===== config.mk =====
export PLATFORM = ihp-sg13g2
export DESIGN_NAME = uart_tx_fifo_flat
export DESIGN_NICKNAME = d
export VERILOG_FILES = /design/src/rtl/uart_pkg.sv /design/src/rtl/uart_tx_fifo_if.sv /design/src/rtl/sync_fifo.sv /design/src/rtl/uart_tx_fifo.sv /design/src/flat_wrapper.sv
export SDC_FILE = /design/constraint.sdc
export NUM_CORES = 1
export LEC_CHECK = 0
export ABC_AREA = 1
export BUFFER_PORTS_ARGS = -buffer_cell sg13g2_buf_2
export CELL_PAD_IN_SITES_DETAIL_PLACEMENT = 0
export CELL_PAD_IN_SITES_GLOBAL_PLACEMENT = 1
export CORE_MARGIN = 25
export CORE_UTILIZATION = 40
export DETAILED_ROUTE_END_ITERATION = 16
export GPL_TIMING_DRIVEN = 0
export PLACE_DENSITY = 0.78
export SYNTH_ARGS = -nofsm -noshare
export SYNTH_HDL_FRONTEND = slang
export SYNTH_SLANG_ARGS = --single-unit

===== constraint.sdc =====
create_clock -name clk -period 2.9 [get_ports clk]
set_input_delay 0.435 -clock clk [delete_from_list [all_inputs] [get_ports clk]]
set_output_delay 0.435 -clock clk [all_outputs]
set_load 0.01 [all_outputs]

===== src/rtl/uart_pkg.sv =====
// Shared types and helpers for the byte-stream UART transmitter.
package uart_pkg;

  typedef enum logic [1:0] {
    IDLE,
    START,
    DATA,
    STOP
  } tx_state_t;

  localparam logic        UART_IDLE_LVL  = 1'b1;
  localparam int unsigned UART_DATA_BITS = 8;

  // Clocks per bit, rounded to the nearest integer.
  function automatic int unsigned uart_div(input int unsigned clk_hz, input int unsigned baud);
    return (clk_hz + baud / 2) / baud;
  endfunction

endpackage


===== src/rtl/uart_tx_fifo_if.sv =====
// Byte push handshake between the register-dump formatter and the UART transmitter.
interface uart_tx_fifo_if;
  import uart_pkg::*;

  logic                      tx_valid;
  logic [UART_DATA_BITS-1:0] tx_data;
  logic                      tx_ready;

  modport master (output tx_valid, output tx_data, input tx_ready);
  modport slave  (input tx_valid, input tx_data, output tx_ready);

endinterface


===== src/rtl/sync_fifo.sv =====
// Single-clock FIFO with an explicit occupancy counter; push and pop may share an edge.
module sync_fifo #(
  parameter int unsigned WIDTH = 8,
  parameter int unsigned DEPTH = 16
) (
  input  logic                     clk,
  input  logic                     rst_n,
  input  logic                     push,
  input  logic [WIDTH-1:0]         wdata,
  input  logic                     pop,
  output logic [WIDTH-1:0]         rdata,
  output logic                     full,
  output logic                     empty,
  output logic [$clog2(DEPTH):0]   level
);

  localparam int unsigned AW = $clog2(DEPTH);

  if (DEPTH < 2 || (DEPTH & (DEPTH - 1)) != 0) begin : g_depth_check
    $error("sync_fifo: DEPTH must be a power of two and at least 2");
  end

  logic [WIDTH-1:0] mem [DEPTH];
  logic [AW-1:0]    wr_ptr;
  logic [AW-1:0]    rd_ptr;
  logic             do_push;
  logic             do_pop;

  assign full    = (level == (AW + 1)'(DEPTH));
  assign empty   = (level == '0);
  // A pop frees the head slot on the same edge, so a full FIFO may still accept.
  assign do_push = push && (!full || pop);
  assign do_pop  = pop && !empty;
  assign rdata   = mem[rd_ptr];

  // NOTE: the storage array is deliberately not reset; only pointers and count are, so it can map to RAM.
  always_ff @(posedge clk) begin
    if (do_push) mem[wr_ptr] <= wdata;
  end

  // NOTE: sequential state uses non-blocking assignments so every flop samples pre-edge values.
  always_ff @(posedge clk or negedge rst_n) begin
    if (!rst_n) begin
      wr_ptr <= '0;
      rd_ptr <= '0;
      level  <= '0;
    end else begin
      if (do_push) wr_ptr <= wr_ptr + AW'(1);
      if (do_pop)  rd_ptr <= rd_ptr + AW'(1);
      unique case ({do_push, do_pop})
        2'b10:   level <= level + (AW + 1)'(1);
        2'b01:   level <= level - (AW + 1)'(1);
        default: level <= level;
      endcase
    end
  end

endmodule


===== src/rtl/uart_tx_fifo.sv =====
// 8N1 UART transmitter fed by a byte FIFO; frames are sent back-to-back while data is queued.
module uart_tx_fifo
  import uart_pkg::*;
#(
  parameter int unsigned CLK_HZ     = 27_000_000,
  parameter int unsigned BAUD       = 115_200,
  parameter int unsigned FIFO_DEPTH = 16
) (
  input  logic                          clk,
  input  logic                          rst_n,
  uart_tx_fifo_if.slave                 tx_if,
  output logic                          uart_tx,
  output logic                          busy,
  output logic [$clog2(FIFO_DEPTH):0]   fifo_level
);

  localparam int unsigned DIV   = uart_div(CLK_HZ, BAUD);
  localparam int unsigned CNT_W = (DIV < 2) ? 1 : $clog2(DIV);
  localparam int unsigned IDX_W = $clog2(UART_DATA_BITS);
  localparam logic [CNT_W-1:0] CNT_LAST = CNT_W'(DIV - 1);
  localparam logic [IDX_W-1:0] IDX_LAST = IDX_W'(UART_DATA_BITS - 1);

  if (DIV < 2) begin : g_div_check
    $error("uart_tx_fifo: baud divisor must be at least 2");
  end

  logic                      fifo_push;
  logic                      fifo_pop;
  logic                      fifo_full;
  logic                      fifo_empty;
  logic [UART_DATA_BITS-1:0] fifo_rdata;

  assign tx_if.tx_ready = !fifo_full;
  assign fifo_push      = tx_if.tx_valid && !fifo_full;

  sync_fifo #(
    .WIDTH (UART_DATA_BITS),
    .DEPTH (FIFO_DEPTH)
  ) u_fifo (
    .clk   (clk),
    .rst_n (rst_n),
    .push  (fifo_push),
    .wdata (tx_if.tx_data),
    .pop   (fifo_pop),
    .rdata (fifo_rdata),
    .full  (fifo_full),
    .empty (fifo_empty),
    .level (fifo_level)
  );

  tx_state_t                 state, state_next;
  logic [CNT_W-1:0]          baud_cnt, cnt_next;
  logic [IDX_W-1:0]          bit_idx, idx_next;
  logic [UART_DATA_BITS-1:0] shift, shift_next;
  logic                      tx_next;
  logic                      bit_end;

  assign bit_end = (baud_cnt == CNT_LAST);

  // NOTE: every signal gets a default before the case, so no path leaves one unassigned (no latches).
  always_comb begin
    state_next = state;
    cnt_next   = (state == IDLE || bit_end) ? '0 : baud_cnt + CNT_W'(1);
    idx_next   = bit_idx;
    shift_next = shift;
    fifo_pop   = 1'b0;
    unique case (state)
      IDLE: begin
        if (!fifo_empty) begin
          fifo_pop   = 1'b1;
          shift_next = fifo_rdata;
          state_next = START;
        end
      end
      START: begin
        if (bit_end) begin
          idx_next   = '0;
          state_next = DATA;
        end
      end
      DATA: begin
        if (bit_end) begin
          shift_next = shift >> 1;
          if (bit_idx == IDX_LAST) state_next = STOP;
          else                     idx_next   = bit_idx + IDX_W'(1);
        end
      end
      STOP: begin
        if (bit_end) begin
          if (!fifo_empty) begin
            fifo_pop   = 1'b1;
            shift_next = fifo_rdata;
            state_next = START;
          end else begin
            state_next = IDLE;
          end
        end
      end
      default: state_next = IDLE;
    endcase

    // Line level is derived from the next state so uart_tx comes straight from a flop.
    unique case (state_next)
      START:   tx_next = 1'b0;
      DATA:    tx_next = shift_next[0];
      default: tx_next = UART_IDLE_LVL;
    endcase
  end

  always_ff @(posedge clk or negedge rst_n) begin
    if (!rst_n) begin
      state    <= IDLE;
      baud_cnt <= '0;
      bit_idx  <= '0;
      shift    <= '0;
      uart_tx  <= UART_IDLE_LVL;
    end else begin
      state    <= state_next;
      baud_cnt <= cnt_next;
      bit_idx  <= idx_next;
      shift    <= shift_next;
      uart_tx  <= tx_next;
    end
  end

  assign busy = (state != IDLE) || (fifo_level != '0);

endmodule


===== src/flat_wrapper.sv =====
// flat-port wrapper written by rule: the top's interface ports become plain ports
module uart_tx_fifo_flat import uart_pkg::*;
#(
  parameter int unsigned CLK_HZ     = 27_000_000,
  parameter int unsigned BAUD       = 115_200,
  parameter int unsigned FIFO_DEPTH = 16
)
  (clk, rst_n, uart_tx, busy, fifo_level, tx_if_tx_valid, tx_if_tx_data, tx_if_tx_ready);
  uart_tx_fifo_if tx_if_i ();
  input  logic clk;
  input  logic rst_n;
  output logic uart_tx;
  output logic busy;
  output logic [$clog2(FIFO_DEPTH):0] fifo_level;
  input wire logic [$bits(tx_if_i.tx_valid)-1:0] tx_if_tx_valid;
  input wire logic [$bits(tx_if_i.tx_data)-1:0] tx_if_tx_data;
  output wire logic [$bits(tx_if_i.tx_ready)-1:0] tx_if_tx_ready;
  assign tx_if_i.tx_valid = tx_if_tx_valid;
  assign tx_if_i.tx_data = tx_if_tx_data;
  assign tx_if_tx_ready = tx_if_i.tx_ready;
  uart_tx_fifo #(.CLK_HZ(CLK_HZ), .BAUD(BAUD), .FIFO_DEPTH(FIFO_DEPTH)) u_core (.clk(clk), .rst_n(rst_n), .tx_if(tx_if_i), .uart_tx(uart_tx), .busy(busy), .fifo_level(fifo_level));
endmodule

# Word level (Yosys, flattened, before mapping)
# Memory sizes are Yosys's and may differ from the RTL's.
# Cells that the tools add are included.
# Widths: inputs -> output; s select.
word_totals:
  out_inout_bits: 8
  regBits: 35
  word_cells: 70
  mem_bits_ro: 0
  ramBits: 128
  in_bits: 11
  latch_bits: 0
  mem_count: 1
classes:
  n_div: 0
  order_cmp: 0
  n_eq_ne: 14
  n_addsub: 6
  muxes: 23
  n_reduce_logical: 17
  bitwise_logic: 0
  n_mul: 0
  shifts: 0
mem_list:
  columns: ["name", "words", "width", "read_ports", "rd_clocked_by_memory_dff", "write_ports", "line", "rtl"]
  rows:
  - ["u_core.u_fifo.mem", 16, 8, 1, 0, 1, "sync_fifo.sv:23", "logic [WIDTH-1:0] mem [DEPTH];"]
ops:
  columns: ["cell", "n"]
  rows:
  - ["$mux 8", 4]
  - ["$pmux 8 s3", 1]
  - ["$mux 2", 5]
  - ["$pmux 5 s2", 1]
  - ["$mux 3", 3]
  - ["$add 4x1->4 const B", 2]
  - ["$add 8x1->8 const B", 1]
  - ["$eq 2x2->1 const B", 4]
  - ["$eq 8x8->1 const B", 1]
  - ["$pmux 2 s4", 1]
  - ["$eq 2x1->1 const B", 3]
  - ["$ne 2x1->1 const B", 3]
  - ["$pmux 3 s2", 1]
  - ["$reduce_bool 2->1", 3]
  - ["$add 5x1->5 const B", 1]
  - ["$eq 5x5->1 const B", 1]
  - ["$logic_not 5->1", 1]
  - ["$mux 1", 5]
  - ["$reduce_bool 5->1", 1]
  - ["$sub 5x1->5 const B", 1]
  - ["$pmux 1 s2", 2]
  - ["$reduce_and 4->1", 1]
  - ["$add 3x1->3 const B", 1]
  - ["$eq 3x3->1 const B", 1]
  - ["7 further kinds", 12]

# Longest topological paths before layout
# Gate-level depths: netlist (run 1).
depth:
  ltp_word: 8
  ltp_mapped: 15
  ltp_nobuf: 14

# By module
# From an unflattened synthesis (run 1), not the netlist that was laid out.
unflattened:
  hier_cells: 872
  area_unflattened_um2: 14142.5
by_module_without_submodules:
  columns: ["module", "area_per_inst_um2", "cells_each", "seq_area_each_um2", "instances"]
  rows:
  - ["sync_fifo", 12130.5, 743, 6907.4, 1]
  - ["uart_tx_fifo", 2011.9, 129, 1077.8, 1]

# Worst setup path after synthesis (run 1)
# Ideal clock, no wire load.
synth_timing:
  kind: "reg2reg"
  start: "register u_core.u_fifo.level[0]"
  end: "register u_core.u_fifo.level[4]"
  stages_incl_launch_ff: 10
  setup_ns: 0.127
  arrival_time_ns: 1.146
  path_buffers: 1
  path_slack_ns: 1.627
  required_time_ns: 2.773
  cell_sequence: "dfrbpq_1 -> nor2_2 -> nand3_1 -> nand2_2 -> nand4_1 -> buf_4 -> xnor2_1 -> nor2_1 -> o21ai_1 -> xnor2_1"
synth_rtl:
  columns: ["item", "line", "rtl"]
  rows:
  - ["start: declaration", "sync_fifo.sv:14", "output logic [$clog2(DEPTH):0] level"]
  - ["start signal: assignment", "sync_fifo.sv:51", "2'b10: level <= level + (AW + 1)'(1);"]
  - ["start signal: assignment", "sync_fifo.sv:52", "2'b01: level <= level - (AW + 1)'(1);"]
  - ["start signal: assignment", "sync_fifo.sv:53", "default: level <= level;"]
  - ["$eq 5x5->1 *", "sync_fifo.sv:29", "assign full = (level == (AW + 1)'(DEPTH));"]
  - ["$logic_not 1->1 *", null, null]
  - ["named net tx_if_tx_ready", "flat_wrapper.sv:17", "output wire logic [$bits(tx_if_i.tx_ready)-1:0] tx_if_tx_ready;"]
  - ["$logic_and 1x1->1 / $logic_or 1x1->1 (equally long branches)", "uart_tx_fifo.sv:34, sync_fifo.sv:32", null]
  - ["$logic_and 1x1->1 *", "sync_fifo.sv:32", "assign do_push = push && (!full || pop);"]
  - ["$eq 2x1->1 / $eq 2x2->1 (equally long branches)", "sync_fifo.sv:50", "unique case ({do_push, do_pop})"]
  - ["$pmux 5 s2 / $reduce_bool 2->1 (equally long branches)", null, null]
# Mark *: on every way through the listed nets, which the timed path passes. The rest lies on a longest branch.
# A chain may end at the register's enable or synchronous reset.

# Worst setup path after layout (run 1)
layout_timing:
  start: "register u_core.u_fifo.rd_ptr[1]"
  end: "register u_core.shift[7]"
layout_via:
  elab_chain_cells: 4
layout_rtl:
  columns: ["item", "line", "rtl"]
  rows:
  - ["start: declaration", "sync_fifo.sv:25", "logic [AW-1:0] rd_ptr;"]
  - ["start signal: assignment", "sync_fifo.sv:49", "if (do_pop) rd_ptr <= rd_ptr + AW'(1);"]
  - ["$mem_v2 16x8 *", null, null]
  - ["$mux 8 *", "uart_tx_fifo.sv:69, uart_tx_fifo.sv:90", null]
  - ["$mux 8", "uart_tx_fifo.sv:89", "if (bit_end) begin"]
  - ["$pmux 8 s3 *", "uart_tx_fifo.sv:67", "unique case (state)"]
  - ["end signal: assignment", "uart_tx_fifo.sv:121", "shift <= shift_next;"]
  - ["end: declaration", "uart_tx_fifo.sv:54", "logic [UART_DATA_BITS-1:0] shift, shift_next;"]
# Mark *: on every way between the ends. The rest lies on a longest branch, timed or not. The select of a mux whose other input is x is not followed.

==> impl_metrics.toml, run 1 <==
[cts]
clk_pin_slew_ps = 30
postCtsHoldBufs = 0
cts_sinks = 163
cts_resized = 0
cts_tree = "done"
cts_root_buf = "buf_8"
postCtsSetupBuffers = 0
numCtsBuffers = 49
clock_path_buffers = 3
htreeDepth = 5
clk_latency_ps = 380

[synth]
netlist_instances = 886
synth_top_area_share = 0.5677
synth_area_leaders = "dfrbpq_1 57%, o21ai_1 9.4%, nand2_1 8.6%"
synth_cell_type_count = 28
synth_area_per_cell_um2 = 15.87
yosys.area.top_type = "dfrbpq_1"
ys_warn_count = 1
ys_ff_latch = 163
ys_seq_area_frac = 0.5677
syn_area_um2 = 14070

[timing]
drv_fanout = 1
fmax_mhz = 450.5
finalSetupViolations = 0
finalSetupTns_ps = 0
slew_headroom = 0.8719
tightest_slew_ps = 321.1
rsz0062_at_grt = "false"
skew_ps = 12.48
fin_crit_ps = 2220
finalCritPeriodShare = 0.7654
setup_ws_ps = 680.3
finalHoldViolCount = 0
slew_viol_final = 0

[pwr]
power_density_nw_per_um2 = 476.0
p_leak_nw = 1181
ir_worst_vdd_mv = 7.523

[finish]
antenna-diode-count = 0
syn_to_final_growth_pct = 21.16
drive_above_1_share = 0.1120
utilization = 0.4927
final_nets = 1144

[worst_setup_path]
end_kind = "flop"
required_ps = 3150
crit_arrival_ps = 2470
path_max_fanout = 8
startpoint_type = "flop"
criticalPathCategory = "reg -> reg"

[floorplanning]
io_pins = 19
initial_utilization = 0.4067
rows = 49
core-area_um2 = 34580
well_tap_count = 0
fp.dieH_um = 237.5
dieWidth_um = 237.5
die_area_um2 = 56420

[job]
maxCapViolations = 0

[route]
vias_per_cell = 5.815
wl_um = 31120
drc_errors = 0
ant_nets = 0
drt-initial-drc-count = 310
vias = 6594
dr.pass1.iters = 4
wl_per_cell_um = 27.44

[grt]
grt-ovfl-total = 0
antenna_found_initial = 0
grt_first_pass_wirelength_um = 47250
track_usage = 0.07547
grt_max_degree = 17
grt_pass1_vias = 6684

[placement]
place_ws_ps = 757.4
port_buffers = 18
dpl.hpwl_um = 24060
routabilityCongestion = 0.4783

[run_status]
outcome = "complete, but fails checks"
failed_checks = "fanout limit"

[hold_path]
min_path_type = "in -> reg"
-- state kept, by name, summed over array words and instances (netlist names) --
register / count
u_core.state: 2
u_core.u_fifo.wr_ptr: 4
u_core.u_fifo.rd_ptr: 4
u_core.uart_tx: 1
u_core.u_fifo.mem: 128
u_core.shift: 8
u_core.baud_cnt: 8
u_core.bit_idx: 3
u_core.u_fifo.level: 5
-- stage by stage --
| step | instance area [um^2] | hold WS, ps | std cells | total power, mW |
|---|---|---|---|---|
| 2_1_floorplan | 14990 | 264.8 | 1013 | 5.280 |
| 3_3_place_gp | 15150 | 278.1 | 1031 | 5.663 |
| 3_5_place_dp | 15520 | 282.0 | 1082 | 5.734 |
| 4_1_cts | 17040 | 250.0 | 1134 | 8.130 |
| 5_1_grt | 17040 | 256.7 | 1134 | 8.459 |
| 6_report | 17040 | 267.2 | 1134 | 8.111 |
-- logic make-up (layout without fill, tap and decap cells) --
| group | Yosys count | in the layout | synth area share |
|---|---|---|---|
| AOI/OAI and AO/OA | 251 | 251 | 0.1670 |
| and+or+nand+nor | 330 | 330 | 0.1908 |
| xor gates and xnor gates | 10 | 10 | 0.01032 |
| other | 1 | 128 | 0.0005160 |
| buffers and inverters | 131 | 252 | 0.06360 |
| DFF | 163 | 163 | 0.5677 |
-- cell type report --
type	instances	area, um^2
Clock inverter	3	16.33
Buffer	50	426.4
Multi-Input combinational cell	591	5178
Fill cell	2053	17540
Timing Repair Buffer	69	533.4
Tie cell	128	929.0
Clock buffer	49	1504
Sequential cell	163	7985
Inverter	81	468.1
-- Yosys cell counts --
cell and n:
dfrbpq_1 163, inv_2 3, nand2b_1 8, a21o_1 2, buf_2 11, nand4_1 1, nor2_1 48, tiehi 1
nor2_2 13, a21oi_2 1, o21ai_1 145, nand3_1 54, buf_4 6, inv_1 74, nand3b_1 1, xnor2_1 8
nor3_1 9, a22oi_1 15, a21oi_1 82, a221oi_1 6, nand2_1 167, xor2_1 2, nand2_2 19, buf_1 33
nor2b_1 7, inv_4 4, nor3_2 2, and2_2 1
-- critical path: stages (launching register included) --
cell	delay [ps]
dfrbpq_1	220
inv_1	150
nor2_1	220
buf_2	160
buf_1	230
buf_4	180
buf_1	240
a22oi_1	150
nand3_1	60
nand3_1	210
nand3_1	130
nand3_1	90
o21ai_1	50
-- layer usage --
layer	part of all wire	up-vias	GRT usage	wire length [um]
Metal4	0.051	0	0.004847	1575
Metal2	0.50	2992	0.1822	15580
Metal3	0.45	163	0.1216	13960
Metal1	-	3439	-	-
Metal5	0	-	0	0
-- path summary, 6_finish.rpt --
check / from / cells past startpoint / slack (ps) / end
hold / removal: tx_if_tx_data[0] / 3 / 270 / u_core.u_fifo.mem[4][0]
hold reg to reg: u_core.u_fifo.mem[10][1] / 2 / 290 / u_core.u_fifo.mem[10][1]
max in group asynchronous: rst_n / 3 / 2190 / u_core.shift[3]
min in group asynchronous: rst_n / 2 / 400 / u_core.shift[7]
setup / recovery: u_core.u_fifo.rd_ptr[1] / 12 / 680 / u_core.shift[7]
setup reg to reg: u_core.u_fifo.rd_ptr[1] / 12 / 680 / u_core.shift[7]
-- power breakdown --
part / internal, mW / switching [mW] / total (mW)
combinational: 0.454 / 0.747 / 1.20
sequential: 4.24 / 0.277 / 4.51
clock: 1.64 / 0.756 / 2.40
-- placed cells by master (no fill, tap or decap) --
cell type    n
inv_4        4
nand3b_1     1
a21o_1       2
nand2b_1     8
nor3_1       9
buf_8       33
nor2b_1      7
buf_4        6
a221oi_1     6
buf_1       84
nor2_1      48
and2_2       1
nand2_2     19
a21oi_2      1
nand3_1     54
inv_1       77
xnor2_1      8
inv_2        3
nor3_2       2
nand2_1    167
dfrbpq_1   163
nand4_1      1
o21ai_1    145
xor2_1       2
nor2_2      13
a22oi_1     15
a21oi_1     82
buf_2       29
tiehi      128
buf_16      16
(Power assumes the default switching activity.)
==> run 2, diff against run 1 <==
- PLACE_DENSITY: 0.78 -> 0.81
- clock period: 2.9 -> 2.01 ns (I/O delays scaled with it)
==> run 2 against run 1 <==
The run still ends with fanout limit unresolved. Register-to-register slack got worse by 570 ps. Clock power up 44%. Sequential share of layout area about the same. Largest power group unchanged. Highest routed layer is now Metal5.
==> impl_metrics.toml, run 2 (synthesis gave the netlist of run 1 again) <==
[run_status]
outcome = "complete, but fails checks"
failed_checks = "fanout limit"

[placement]
port_buffers = 18
placedCellCount = 1082
routabilityCongestion = 0.4548
dpl.hpwl_um = 23580
placed_cell_area_um2 = 15520
place_ws_ps = -131.8

[cts]
htreeDepth = 5
cts_tree = "done"
clock_path_buffers = 3
numCtsBuffers = 49
cts_root_buf = "buf_8"
clk_pin_slew_ps = 30
postCtsHoldBufs = 0
clk_latency_ps = 370
cts_sinks = 163
postCtsSetupBuffers = 0

[pwr]
p_sw_frac = 0.2195
internal_power_mw = 9.133
p_comb_frac = 0.149
power.switching_mw = 2.568
p_leak_nw = 1187
ir_worst_vdd_mv = 16.39
clkPwrFrac = 0.296
power_density_nw_per_um2 = 686.1
power_mw = 11.70
seqPwrFrac = 0.555

[worst_setup_path]
end_kind = "flop"
startpoint_type = "flop"
worstRegToRegCells = 12
criticalPathCategory = "reg -> reg"
crit_arrival_ps = 2150
path_max_fanout = 8
required_ps = 2260

[route]
wl_metal4_um = 1487
wl_metal3_um = 13740
drc_errors = 0
wl_per_cell_um = 27.08
vias = 6608
vias_per_cell = 5.827
dr.pass1.iters = 5
ant_nets = 0
wl_metal2_um = 15440
wl_um = 30700
drt-initial-drc-count = 355

[finish]
largest-register = "u_core.u_fifo.mem"
drive_above_1_share = 0.1182
final_nets = 1144
largest_register_ffs = 128
final_cell_mix = "167 x nand2_1, 163 x dfrbpq_1, 145 x o21ai_1, 128 x tiehi, 82 x a21oi_1"
syn_to_final_growth_pct = 21.26
utilization = 0.4932
fin_cells = 1134
antenna-diode-count = 0
largest_registers = "u_core.u_fifo.mem x128, u_core.baud_cnt x8, u_core.shift x8"
layout_commonest_cell = "nand2_1"
postLayoutCellArea_um2 = 17060

[timing]
drv_fanout = 1
rsz0062_at_grt = "false"
fin_crit_ps = 1900
whs_ps = 138.3
setup_ws_ps = 109.7
slew_viol_final = 0
finalSetupTns_ps = 0
finalCritPeriodShare = 0.9454
tightest_slew_ps = 323.4
skew_ps = 4.089
finalHoldViolCount = 0
finalSetupViolations = 0
fmax_mhz = 526.2
slew_headroom = 0.8710

[floorplanning]
io_pins = 19
die_area_um2 = 56420
dieWidth_um = 237.5
fp.dieH_um = 237.5
initial_utilization = 0.4067
rows = 49
core-area_um2 = 34580
well_tap_count = 0

[grt]
antenna_found_initial = 0
track_usage = 0.07467
grt_max_degree = 17
grt_pass1_vias = 6695
grt_first_pass_wirelength_um = 46840
grt-ovfl-total = 0

[hold_path]
hold_path_depth = 3
min_path_type = "in -> reg"

[job]
maxCapViolations = 0
run 2: path summary, 6_finish.rpt:
path                                               from                      end  slack (ps)
worst max-delay path            u_core.u_fifo.rd_ptr[1]          u_core.shift[3]         110
worst min-delay path                   tx_if_tx_data[0]  u_core.u_fifo.mem[0][0]         140
worst max register to register  u_core.u_fifo.rd_ptr[1]          u_core.shift[3]         110
worst min register to register  u_core.u_fifo.mem[2][0]  u_core.u_fifo.mem[2][0]         290
max in group asynchronous                         rst_n          u_core.shift[3]        1430
min in group asynchronous                         rst_n          u_core.shift[7]         270
run 2: final cells by class:
class                   count  area (um^2)
plain buffers              50        426.4
clock buffers              49         1504
clock inverters             3        16.33
fillers                  2022        17530
inverters                  81        469.9
multi-input cells         591         5182
flip-flops and latches    163         7985
tie cells                 128        929.0
repair buffers             69        542.5
run 2: metal layers:
metal   part of all wire  track usage
Metal4             0.048     0.004222
Metal2              0.50       0.1799
Metal5           0.00098            0
Metal3              0.45       0.1211
run 2: repair_timing:
| action | 4_1_cts | 5_1_grt |
|---|---|---|
| setup endpoints to repair | 6 | 6 |
| resized for setup | 3 | 4 |
| pin swaps | 0 | 0 |
run 2: worst max-delay path, cell delays in order, from the launching register on:
cell      delay (ps)
dfrbpq_1         220
inv_1            160
nor2_2           150
buf_2            140
buf_2            170
buf_2            160
buf_2            190
nand2_1           80
nand3_1           70
nand3_1          200
nand3_1          120
nand3_1           80
nand3_1           40
run 2: power by group through the flow:
stage | clock, mW | combinational [mW] | sequential (mW)
finish | 3.46 | 1.74 | 6.50
global route | 3.63 | 1.99 | 6.58
floorplan | 0 | 1.18 | 6.43
CTS | 3.49 | 1.75 | 6.50
detailed placement | 0 | 1.73 | 6.53
global placement | 0 | 1.65 | 6.51
